$ cat src/rtl/falling_char_engine.sv
// Falling-character object manager for the typing game: slot array, key matching,
// per-frame advance, score keeping and the IDLE/PLAY/OVER play state machine.
//
// state   | meaning
// --------+---------------------------------------------------------------
// ST_IDLE | after reset, waiting for start; slots empty
// ST_PLAY | game running: spawn, tick and key inputs take effect
// ST_OVER | a character reached the bottom; board frozen until start
module falling_char_engine #(
  parameter int SLOTS       = 8,
  parameter int X_W         = 10,
  parameter int Y_W         = 10,
  parameter int SPEED_W     = 3,
  parameter int SCORE_W     = 8,
  parameter int LOWER_BOUND = 480
) (
  input  logic               clk_i,
  input  logic               rst_n_i,
  input  logic               start_i,
  input  logic               tick_i,
  input  logic               spawn_valid_i,
  output logic               spawn_ready_o,
  input  logic [7:0]         spawn_char_i,
  input  logic [X_W-1:0]     spawn_x_i,
  input  logic [SPEED_W-1:0] spawn_speed_i,
  input  logic               key_valid_i,
  input  logic [7:0]         key_code_i,
  input  logic [4:0]         rd_slot_i,
  output logic               rd_active_o,
  output logic [7:0]         rd_char_o,
  output logic [X_W-1:0]     rd_x_o,
  output logic [Y_W-1:0]     rd_y_o,
  output logic [1:0]         state_o,
  output logic [SCORE_W-1:0] score_o,
  output logic [5:0]         active_cnt_o,
  output logic               hit_o,
  output logic               miss_o,
  output logic               gameover_o
);

  typedef enum logic [1:0] {
    ST_IDLE = 2'd0,
    ST_PLAY = 2'd1,
    ST_OVER = 2'd2
  } state_e;

  localparam logic [Y_W:0] LB = (Y_W + 1)'(LOWER_BOUND);

  state_e               state_q, state_d;
  logic [SCORE_W-1:0]   score_q, score_d;
  logic [5:0]           cnt_q, cnt_d;
  logic                 hit_q, hit_d;
  logic                 miss_q, miss_d;

  logic                 active_q [SLOTS];
  logic                 active_d [SLOTS];
  logic [7:0]           char_q   [SLOTS];
  logic [7:0]           char_d   [SLOTS];
  logic [X_W-1:0]       x_q      [SLOTS];
  logic [X_W-1:0]       x_d      [SLOTS];
  logic [Y_W-1:0]       y_q      [SLOTS];
  logic [Y_W-1:0]       y_d      [SLOTS];
  logic [SPEED_W-1:0]   speed_q  [SLOTS];
  logic [SPEED_W-1:0]   speed_d  [SLOTS];

  logic                 rd_active_q, rd_active_d;
  logic [7:0]           rd_char_q, rd_char_d;
  logic [X_W-1:0]       rd_x_q, rd_x_d;
  logic [Y_W-1:0]       rd_y_q, rd_y_d;

  logic                 free_found;
  int                   free_idx;
  logic                 win_found;
  int                   win_idx;
  logic [Y_W-1:0]       win_y;
  logic                 over_hit;
  logic [Y_W:0]         sum;
  logic [Y_W-1:0]       y_sat;

  // Lowest free slot and best key candidate are both judged on the pre-edge array.
  always_comb begin
    free_found = 1'b0;
    free_idx   = 0;
    win_found  = 1'b0;
    win_idx    = 0;
    win_y      = '0;
    for (int i = 0; i < SLOTS; i++) begin
      if (!active_q[i] && !free_found) begin
        free_found = 1'b1;
        free_idx   = i;
      end
      if (active_q[i] && (char_q[i] == key_code_i) && (!win_found || (y_q[i] > win_y))) begin
        win_found = 1'b1;
        win_idx   = i;
        win_y     = y_q[i];
      end
    end
  end

  assign spawn_ready_o = (state_q == ST_PLAY) && free_found;

  always_comb begin
    state_d  = state_q;
    score_d  = score_q;
    hit_d    = 1'b0;
    miss_d   = 1'b0;
    over_hit = 1'b0;
    sum      = '0;
    y_sat    = '0;
    for (int i = 0; i < SLOTS; i++) begin
      active_d[i] = active_q[i];
      char_d[i]   = char_q[i];
      x_d[i]      = x_q[i];
      y_d[i]      = y_q[i];
      speed_d[i]  = speed_q[i];
    end

    case (state_q)
      ST_IDLE, ST_OVER: begin
        if (start_i) begin
          state_d = ST_PLAY;
          score_d = '0;
          for (int i = 0; i < SLOTS; i++) begin
            active_d[i] = 1'b0;
            char_d[i]   = '0;
            x_d[i]      = '0;
            y_d[i]      = '0;
            speed_d[i]  = '0;
          end
        end
      end
      ST_PLAY: begin
        for (int i = 0; i < SLOTS; i++) begin
          if (key_valid_i && win_found && (win_idx == i)) begin
            active_d[i] = 1'b0;
            char_d[i]   = '0;
            x_d[i]      = '0;
            y_d[i]      = '0;
            speed_d[i]  = '0;
          end else if (tick_i && active_q[i]) begin
            sum   = {1'b0, y_q[i]} + (Y_W + 1)'(speed_q[i]);
            y_sat = sum[Y_W] ? '1 : sum[Y_W-1:0];
            y_d[i] = y_sat;
            if ({1'b0, y_sat} >= LB) over_hit = 1'b1;
          end
          // The free slot was inactive at cycle start, so it never collides with the above.
          if (spawn_valid_i && free_found && (free_idx == i)) begin
            active_d[i] = 1'b1;
            char_d[i]   = spawn_char_i;
            x_d[i]      = spawn_x_i;
            y_d[i]      = '0;
            speed_d[i]  = spawn_speed_i;
          end
        end
        if (key_valid_i) begin
          if (win_found) begin
            hit_d   = 1'b1;
            score_d = (score_q == '1) ? score_q : score_q + 1'b1;
          end else begin
            miss_d = 1'b1;
          end
        end
        if (over_hit) state_d = ST_OVER;
      end
      default: state_d = ST_IDLE;
    endcase

    cnt_d = '0;
    for (int i = 0; i < SLOTS; i++) cnt_d = cnt_d + 6'(active_d[i]);
  end

  always_comb begin
    rd_active_d = 1'b0;
    rd_char_d   = '0;
    rd_x_d      = '0;
    rd_y_d      = '0;
    for (int i = 0; i < SLOTS; i++) begin
      if (rd_slot_i == 5'(i)) begin
        rd_active_d = active_q[i];
        rd_char_d   = char_q[i];
        rd_x_d      = x_q[i];
        rd_y_d      = y_q[i];
      end
    end
  end

  always_ff @(posedge clk_i or negedge rst_n_i) begin
    if (!rst_n_i) begin
      state_q     <= ST_IDLE;
      score_q     <= '0;
      cnt_q       <= '0;
      hit_q       <= 1'b0;
      miss_q      <= 1'b0;
      rd_active_q <= 1'b0;
      rd_char_q   <= '0;
      rd_x_q      <= '0;
      rd_y_q      <= '0;
      for (int i = 0; i < SLOTS; i++) begin
        active_q[i] <= 1'b0;
        char_q[i]   <= '0;
        x_q[i]      <= '0;
        y_q[i]      <= '0;
        speed_q[i]  <= '0;
      end
    end else begin
      state_q     <= state_d;
      score_q     <= score_d;
      cnt_q       <= cnt_d;
      hit_q       <= hit_d;
      miss_q      <= miss_d;
      rd_active_q <= rd_active_d;
      rd_char_q   <= rd_char_d;
      rd_x_q      <= rd_x_d;
      rd_y_q      <= rd_y_d;
      for (int i = 0; i < SLOTS; i++) begin
        active_q[i] <= active_d[i];
        char_q[i]   <= char_d[i];
        x_q[i]      <= x_d[i];
        y_q[i]      <= y_d[i];
        speed_q[i]  <= speed_d[i];
      end
    end
  end

  assign state_o      = state_q;
  assign score_o      = score_q;
  assign active_cnt_o = cnt_q;
  assign hit_o        = hit_q;
  assign miss_o       = miss_q;
  assign gameover_o   = (state_q == ST_OVER);
  assign rd_active_o  = rd_active_q;
  assign rd_char_o    = rd_char_q;
  assign rd_x_o       = rd_x_q;
  assign rd_y_o       = rd_y_q;

endmodule
$ cat config.mk
export PLATFORM = asap7
export DESIGN_NAME = falling_char_engine
export DESIGN_NICKNAME = d
export VERILOG_FILES = /design/src/rtl/falling_char_engine.sv
export SDC_FILE = /design/constraint.sdc
export NUM_CORES = 1
export LEC_CHECK = 0
export BUFFER_PORTS_ARGS = -buffer_cell BUFx2_ASAP7_75t_R
export CORE_MARGIN = 2
export CORE_UTILIZATION = 54
export CORNER = TC
export CTS_CLUSTER_DIAMETER = 20
export DETAILED_ROUTE_END_ITERATION = 8
export PLACE_DENSITY = 0.81
export SLEW_MARGIN = 30
export SYNTH_ARGS = -nofsm -noshare
export SYNTH_HDL_FRONTEND = slang
export SYNTH_SLANG_ARGS = --single-unit
$ cat constraint.sdc
# times in ps, capacitances in fF
create_clock -name clk_i -period 2770 [get_ports clk_i]
set_clock_uncertainty 5 [all_clocks]
set_input_delay 554 -clock clk_i [delete_from_list [all_inputs] [get_ports clk_i]]
set_output_delay 554 -clock clk_i [all_outputs]
set_load 2 [all_outputs]
======== Yosys cells after proc, flatten, opt, wreduce, memory -nomap -nowiden ========
Index checks and enable logic that the tools add are counted.
Widths: inputs -> output; s select.
cells by class
  add/sub/neg operators ................... 16
  multiply operators ...................... 0
  div/mod/pow operators ................... 0
  $lt $le $gt $ge ......................... 15
  eq/ne operators ......................... 53
  shift operators ......................... 0
  multiplexer cells ....................... 215
  bitwise logic cells ..................... 0
  reductions and logical operators ........ 100
operators by type and width
  kind                 number
  $mux 10              71
  $mux 32              12
  $pmux 80 s2          2
  $eq 32x4->1 const B  8
  $mux 8               29
  $eq 32x3->1 const B  4
  $pmux 64 s2          1
  $add 10x3->11        8
  $ge 10x9->1 const B  8
  $mux 80              1
  $mux 1               75
  $gt 10x10->1         7
  $eq 32x2->1 const B  2
  $eq 8x8->1           8
  $logic_not 32->1     2
  $mux 64              1
  $logic_and 1x1->1    49
  $mux 3               16
  $pmux 24 s2          1
  $reduce_and 3->1     16
  $ne 4x1->1 const B   8
  $pmux 8 s2           2
  $mux 24              1
  $ne 3x1->1 const B   8
  other kinds (25)     59
storage, ports and cells
  register bits ........................... 303
  bits in latches ......................... 0
  bits in writable memories ............... 0
  ROM bits ................................ 0
  input port bits ......................... 40
  output and inout port bits .............. 49
  logic and storage cells ................. 448
  memories ................................ 0

======== Depth between registers and ports, before layout ========
Gate-level depths: netlist of the first run.
  depth after elaboration ................. 60
  gate-level depth with buffers ........... 60

======== Least setup slack after synthesis of the first run ========
Ideal clock, no wire load.
  kind .................................... input to register
  start point ............................. input key_code_i[3]
  end point ............................... register cnt_q[3], in the netlist active_cnt_o[3]
  setup time .............................. 28.3 ps
  data arrival time ....................... 2441.9 ps
  slack ................................... 294.9 ps
  cell stages on the path ................. 58
  buffers on the path ..................... 8
  cells stage by stage .................... BUFx3 > AO22x1 > OR5x1 > BUFx3 > OR4x1 > AO22x1 > AO221x1 > AO221x2 > BUFx3 > AO221x1 > AO21x1 > OA211x2 > AO222x2 > AOI211x1 > BUFx3 > OA222x2 > AOI21x1 > OR4x1 > [22 not listed] > NOR2x1 > AO221x1 > AND2x2 > AO221x1 > OA21x2 > OR2x2 > AO21x1 > AO32x1 > FAx1 > INVx1 > FAx1 > INVx1 > FAx1 > INVx1 > FAx1 > OR2x2 > OR3x1 > NOR2x1
RTL lines
  element                 RTL line  source
  start: declaration      27        input logic [7:0] key_code_i,
  end signal: assignment  208       cnt_q <= cnt_d;
  end: declaration        51        logic [5:0] cnt_q, cnt_d;

==> metrics.json, run 1 <==
{
  "floorplanning": {
    "die_boundary_width_um": 28.5,
    "die_y_um": 28.5,
    "floorplan.io_pins": 89,
    "initial_core_util": 0.547,
    "std_cell_rows": 90,
    "die-area_um2": 814,
    "design.core.area_um2": 594
  },
  "synthesis": {
    "syn-mean-instance-area_um2": 0.133,
    "synth_area_leader_cell": "DFFASRHQNx1",
    "synth-compound-area-share": 0.295,
    "adder_cell_area_share_of_the_yosys_netlist": 0.0182,
    "syn_warnings": 1,
    "postSynth.topFlopCell": "DFFASRHQNx1",
    "synth_seq_cells": 301,
    "synth_comb_area_leader": "compound AO/OA/AOI/OAI gates",
    "synthTopCellsByArea": "DFFASRHQNx1 (35%), AO32x1 (6.7%), OAI22x1 (5.5%), INVx1 (4.2%), BUFx2 (4.1%)",
    "netlist_instances": 2437,
    "synthDominantCellAreaShare": 0.351,
    "synth-xor-area-share": 0.0440,
    "synthesis.area_um2": 325,
    "synth-async-reset-ratio": 1.00,
    "netlist-cell-type-count": 48,
    "synth-seq-area-share": 0.351,
    "post_synth_and_or_nand_nor_area_fraction": 0.202
  },
  "global_route": {
    "grt-ovfl-total": 0,
    "vias_in_the_first_global_route": 22800,
    "groute.usage.overall": 0.125,
    "grt_start_max_net_pins": 137,
    "grt_pass1_wl_um": 13100
  },
  "worst_hold_path": {
    "min_to": "score_o[7]",
    "whs_path_depth": 1,
    "hold_path.startpoint": "score_o[7]",
    "hold_path.class": "reg -> reg"
  },
  "critical_path": {
    "r2r-end": "active_cnt_o[2]",
    "worst_r2r_path_depth": 52,
    "worstPathBufferInverterCount": 6,
    "cp_top_family": "simple AND/OR/NAND/NOR gates",
    "cp_slowest_stage_delay_ps": 90,
    "worst_reg2reg_setup_slack_ps": 482,
    "worstSetupPathType": "in -> reg",
    "critical_path.max_fanout": 44,
    "slowest_cell_on_the_critical_path": "FAx1",
    "cp_data_required_time_ps": 2845,
    "crit-reg2reg-launch": "char_q[59]",
    "crit_top_cell": "OR3x1",
    "cp.arrival_ps": 2786,
    "critPathCaptureType": "flip-flop",
    "worstSetupPathDepth": 53,
    "cp-start-kind": "input pin"
  },
  "timing": {
    "grt_setup_unrepaired": "false",
    "worst_relative_slew_slack": 0.220,
    "fin_crit_ps": 2711,
    "fmaxAchievable_mhz": 369,
    "totalNegativeSetupSlack_ps": 0,
    "final_hold_viol_count": 0,
    "setup-violations-final": 0,
    "worst_slack_ps": 59.1,
    "layout_worst_path_cycle_share": 0.979,
    "report.final.slew_viol_count": 0,
    "finalHoldWorstSlack_ps": 62.2,
    "max_slew.worst_pin.slew_ps": 249
  },
  "finish": {
    "final_common_cell": "INVx1",
    "post_route_cells_drive_above_1_share": 0.215,
    "areaGrowthSynthToFinish_pct": 7.15,
    "layout.cells.non_filler": 2864,
    "final.fill_count": 2859,
    "layout.cells.most_common_list": "INVx1 (314), DFFASRHQNx1 (301), TIEHIx1 (301)",
    "post-route-cell-area_um2": 348,
    "finish.net_count": 2732,
    "antenna_cells_inserted": 0
  },
  "clock_tree": {
    "tritoncts_sink_count": 301,
    "clkTransAtPathRegs_ps": 16,
    "cts_made_buffers": 19,
    "tritoncts_clock_tree": "built",
    "cts.htree.levels": 1,
    "root_buffer": "BUFx8",
    "cts.path.max_buffers": 3,
    "clkLatencyLatePin_ps": 93
  },
  "routing": {
    "firstDrtPassIters": 6,
    "drtAntennaViolNets": 0,
    "via_per_inst": 9.16,
    "avgRoutedWirePerCell_um": 3.12,
    "drt_iter0_markers": 1035,
    "drc": 0,
    "routed_wirelength_um": 8930,
    "dr_total_vias": 26200
  },
  "placement": {
    "place.detailed.hpwl_um": 6320,
    "gpl.final_weighted_congestion": 0.644,
    "placement.io_buffers": 86,
    "dpl_cell_area_um2": 337,
    "dpl_worst_slack_ps": -12.8,
    "placed_cells_incl_taps": 2819
  },
  "flow_run": {
    "max-cap-violations": 0
  },
  "run_status": {
    "status": "completed"
  },
  "power_and_ir_drop": {
    "vdd.ir_drop.worst_uv": 774,
    "power.leakage_uw": 0.279,
    "cellPowerDensity_mw_per_mm2": 1010
  }
}
layer usage:
metal / GRT usage / vias to the layer above / wire length [µm]
M7: 0.000952 / - / 7
M6: 0.00156 / 4 / 17
M5: 0.0305 / 8 / 334
M4: 0.0385 / 311 / 1540
M3: 0.261 / 2906 / 4410
M2: 0.276 / 14100 / 2610
M1: - / 8867 / -
metrics by stage:
step	util	total power (µW)
after floorplan	-	223
after global placement	0.566	239
after detailed placement	0.567	243
after CTS	0.581	343
after global routing	0.586	361
final	0.586	352
sequential cells by signal, indices dropped and copies added, names as in the netlist:
| register | flops |
|---|---|
| active_cnt_o | 4 |
| x_q | 80 |
| state_o | 2 |
| char_q | 64 |
| speed_q | 24 |
| rd_active_o | 1 |
| rd_char_o | 8 |
| miss_o | 1 |
| y_q | 80 |
| rd_x_o | 10 |
| score_o | 8 |
| rd_y_o | 10 |
| hit_o | 1 |
| active_q | 8 |
cells in the mapped netlist, types with 48 or more instances:
cell type and instances:
OA21x2 96, NAND2x1 119, OAI22x1 123, OR4x1 84, NOR2x1 94, AO21x1 151, OR2x2 80, OAI21x1 69
INVx1 315, XNOR2x2 60, DFFASRHQNx1 301, AO32x1 187, AND2x2 87, AND3x1 48, BUFx2 182, OR3x1 111
worst max path at each step:
stage	endpoint	start	slack [ps]
after detailed placement	active_cnt_o[3]	key_code_i[0]	-13
after global placement	active_cnt_o[3]	key_code_i[2]	31
after CTS	active_cnt_o[3]	key_code_i[0]	74
after floorplan	active_cnt_o[3]	key_code_i[3]	295
after global routing	active_cnt_o[2]	key_code_i[2]	15
final	active_cnt_o[2]	key_code_i[2]	59
power by group:
| part | internal, µW | switching, µW | total (µW) |
|---|---|---|---|
| combinational | 49.0 | 95.4 | 145 |
| clock | 51.7 | 49.9 | 102 |
| sequential | 93.2 | 12.7 | 106 |
final cells by class:
type	count	area, µm²	share of cell area
timing repair buffer	115	11.5	0.0331
tap	180	5.25	0.0151
sequential	301	114	0.328
inverter	315	13.8	0.0396
tie	303	13.3	0.0380
clock buffer	24	6.52	0.0187
clock inverter	9	1.85	0.00532
multi-input combinational	1617	182	0.523
kinds of logic (layout without fill, tap and decap cells):
family                   Yosys count  in the layout
flip-flops                       301            301
adder cells (fa/ha/maj)           34             34
buffers and inverters            518            463
AO/OA/AOI/OAI                    790            791
other                              2            303
AND/OR/NAND/NOR                  703            703
XOR/XNOR                          89             89
timing repair:
item                                    4_1_cts  5_1_grt
setup buffers                                 0        1
hold buffers                                  0        0
endpoints found under the setup margin        0        2
resized for setup                             0        2
(Power assumes the default switching activity.)
==> run 2, diff against run 1 <==
--- a/config.mk
+++ b/config.mk
@@ -11,7 +11,8 @@
 export CORNER = TC
 export CTS_CLUSTER_DIAMETER = 20
 export DETAILED_ROUTE_END_ITERATION = 8
-export PLACE_DENSITY = 0.81
+export GPL_TIMING_DRIVEN = 0
+export PLACE_DENSITY = 0.78
 export SLEW_MARGIN = 30
 export SYNTH_ARGS = -nofsm -noshare
 export SYNTH_HDL_FRONTEND = slang
==> metrics.json, run 2 (synthesized netlist as in run 1, its figures left out) <==
{
  "finish": {
    "areaGrowthSynthToFinish_pct": 10.6,
    "layout.cells.most_common_list": "INVx1 (315), DFFASRHQNx1 (301), TIEHIx1 (301)",
    "post_route_cells_drive_above_1_share": 0.261,
    "antenna_cells_inserted": 0,
    "final_common_cell": "INVx1",
    "finish.net_count": 2905,
    "layout_top_registers": "x_q: 80 flops, y_q: 80 flops, char_q: 64 flops",
    "finalCoreUtilization": 0.605
  },
  "power_and_ir_drop": {
    "power.leakage_uw": 0.297,
    "cellPowerDensity_mw_per_mm2": 1020,
    "p_total_uw": 367,
    "vdd.ir_drop.worst_uv": 807
  },
  "global_route": {
    "groute.usage.overall": 0.140,
    "grt-ovfl-total": 0,
    "grt_start_max_net_pins": 74,
    "grt_pass1_wl_um": 14400,
    "vias_in_the_first_global_route": 24100
  },
  "timing": {
    "grt_setup_unrepaired": "false",
    "worst_relative_slew_slack": 0.528,
    "fmaxAchievable_mhz": 381,
    "max_slew.worst_pin.slew_ps": 151,
    "layout_worst_path_cycle_share": 0.946,
    "finalHoldWorstSlack_ps": 61.9,
    "report.final.slew_viol_count": 0,
    "worst_slack_ps": 148,
    "totalNegativeSetupSlack_ps": 0,
    "setup-violations-final": 0,
    "final_hold_viol_count": 0,
    "fin_crit_ps": 2622
  },
  "placement": {
    "dpl_worst_slack_ps": 93.6,
    "gpl.final_weighted_congestion": 0.653,
    "place.detailed.hpwl_um": 7610,
    "placement.io_buffers": 82
  },
  "floorplanning": {
    "design.core.area_um2": 594,
    "die_y_um": 28.5,
    "initial_core_util": 0.547,
    "die-area_um2": 814,
    "die_boundary_width_um": 28.5,
    "std_cell_rows": 90,
    "floorplan.io_pins": 89
  },
  "critical_path": {
    "cp.arrival_ps": 2698,
    "cp-start-kind": "input pin",
    "critical_path.max_fanout": 10,
    "slowest_cell_on_the_critical_path": "FAx1",
    "worstSetupPathType": "in -> reg",
    "critPathCaptureType": "flip-flop",
    "crit_top_cell": "BUFx3",
    "cp_slowest_stage_delay_ps": 71,
    "cp_data_required_time_ps": 2846
  },
  "clock_tree": {
    "tritoncts_sink_count": 301,
    "clkLatencyLatePin_ps": 94,
    "cts.path.max_buffers": 3,
    "cts_made_buffers": 19,
    "root_buffer": "BUFx8",
    "post_cts.repair.setup_buffers": 0,
    "cts.htree.levels": 1,
    "cts_hold_buffers": 0,
    "tritoncts_clock_tree": "built",
    "clkTransAtPathRegs_ps": 22,
    "post_cts_repair_resize_count": 0
  },
  "run_status": {
    "status": "completed"
  },
  "routing": {
    "dr_total_vias": 27500,
    "routed_wirelength_um": 9930,
    "via_per_inst": 9.06,
    "firstDrtPassIters": 5,
    "drtAntennaViolNets": 0,
    "drc": 0,
    "avgRoutedWirePerCell_um": 3.27,
    "drt_iter0_markers": 961
  },
  "flow_run": {
    "max-cap-violations": 0
  },
  "worst_hold_path": {
    "hold_path.class": "reg -> reg"
  }
}
==> run 2: cell count changes in the layout (fill, tap and decap cells not counted), sizes merged <==
cell,before,now
INV,320,321
AOI21,44,43
BUF,139,311
==> run 2: layout make-up <==
class,instances,area [µm²]
flip-flops and latches,301,114
repair buffers,86,7.83
well taps,180,5.25
plain buffers,203,15.3
inverters,315,13.8
clock buffers,22,6.27
tie cells,303,13.3
fillers,3000,235
clock inverters,10,1.94
multi-input cells,1616,182
==> run 2: metal layers <==
| layer | track usage | wire length (µm) |
|---|---|---|
| M3 | 0.293 | 4900 |
| M6 | 0 | 17 |
| M4 | 0.0453 | 1750 |
| M5 | 0.0449 | 537 |
| M2 | 0.296 | 2700 |
| M7 | 0.00279 | 21 |
==> run 2: worst max-delay path, delay by kind of cell <==
| kind | cells | cell delay [ps] |
|---|---|---|
| AO/OA/AOI/OAI | 25 | 897 |
| XOR/XNOR | 1 | 36 |
| AND/OR/NAND/NOR | 17 | 632 |
| buffers and inverters | 11 | 350 |
| adder cells (fa/ha/maj) | 4 | 201 |
==> run 2: path summary, 6_finish.rpt <==
| path | from | endpoint | slack (ps) | cells after the start |
|---|---|---|---|---|
| max reg2reg | char_q[59] | active_cnt_o[2] | 563 | 57 |
| min | score_o[7] | score_o[7] | 62 | 1 |
| min in group asynchronous | rst_n_i | y_q[14] | 460 | 1 |
| max in group asynchronous | rst_n_i | x_q[43] | 2103 | 3 |
| min reg2reg | score_o[7] | score_o[7] | 62 | 1 |
| max | key_code_i[3] | active_cnt_o[2] | 148 | 58 |
==> run 2: per-stage QoR <==
stage | std cells | instance area (µm²)
3_5_place_dp | 3004 | 351
5_1_grt | 3036 | 360
2_1_floorplan | 2738 | 338
6_report | 3036 | 360
3_3_place_gp | 3000 | 350
4_1_cts | 3036 | 360
==> run 2: power by group <==
| group | switching, µW | total [µW] | internal [µW] |
|---|---|---|---|
| clock network | 51.6 | 102 | 50.6 |
| registers | 12.3 | 105 | 93.1 |
| logic | 105 | 159 | 53.9 |
| total | 169 | 367 | 198 |
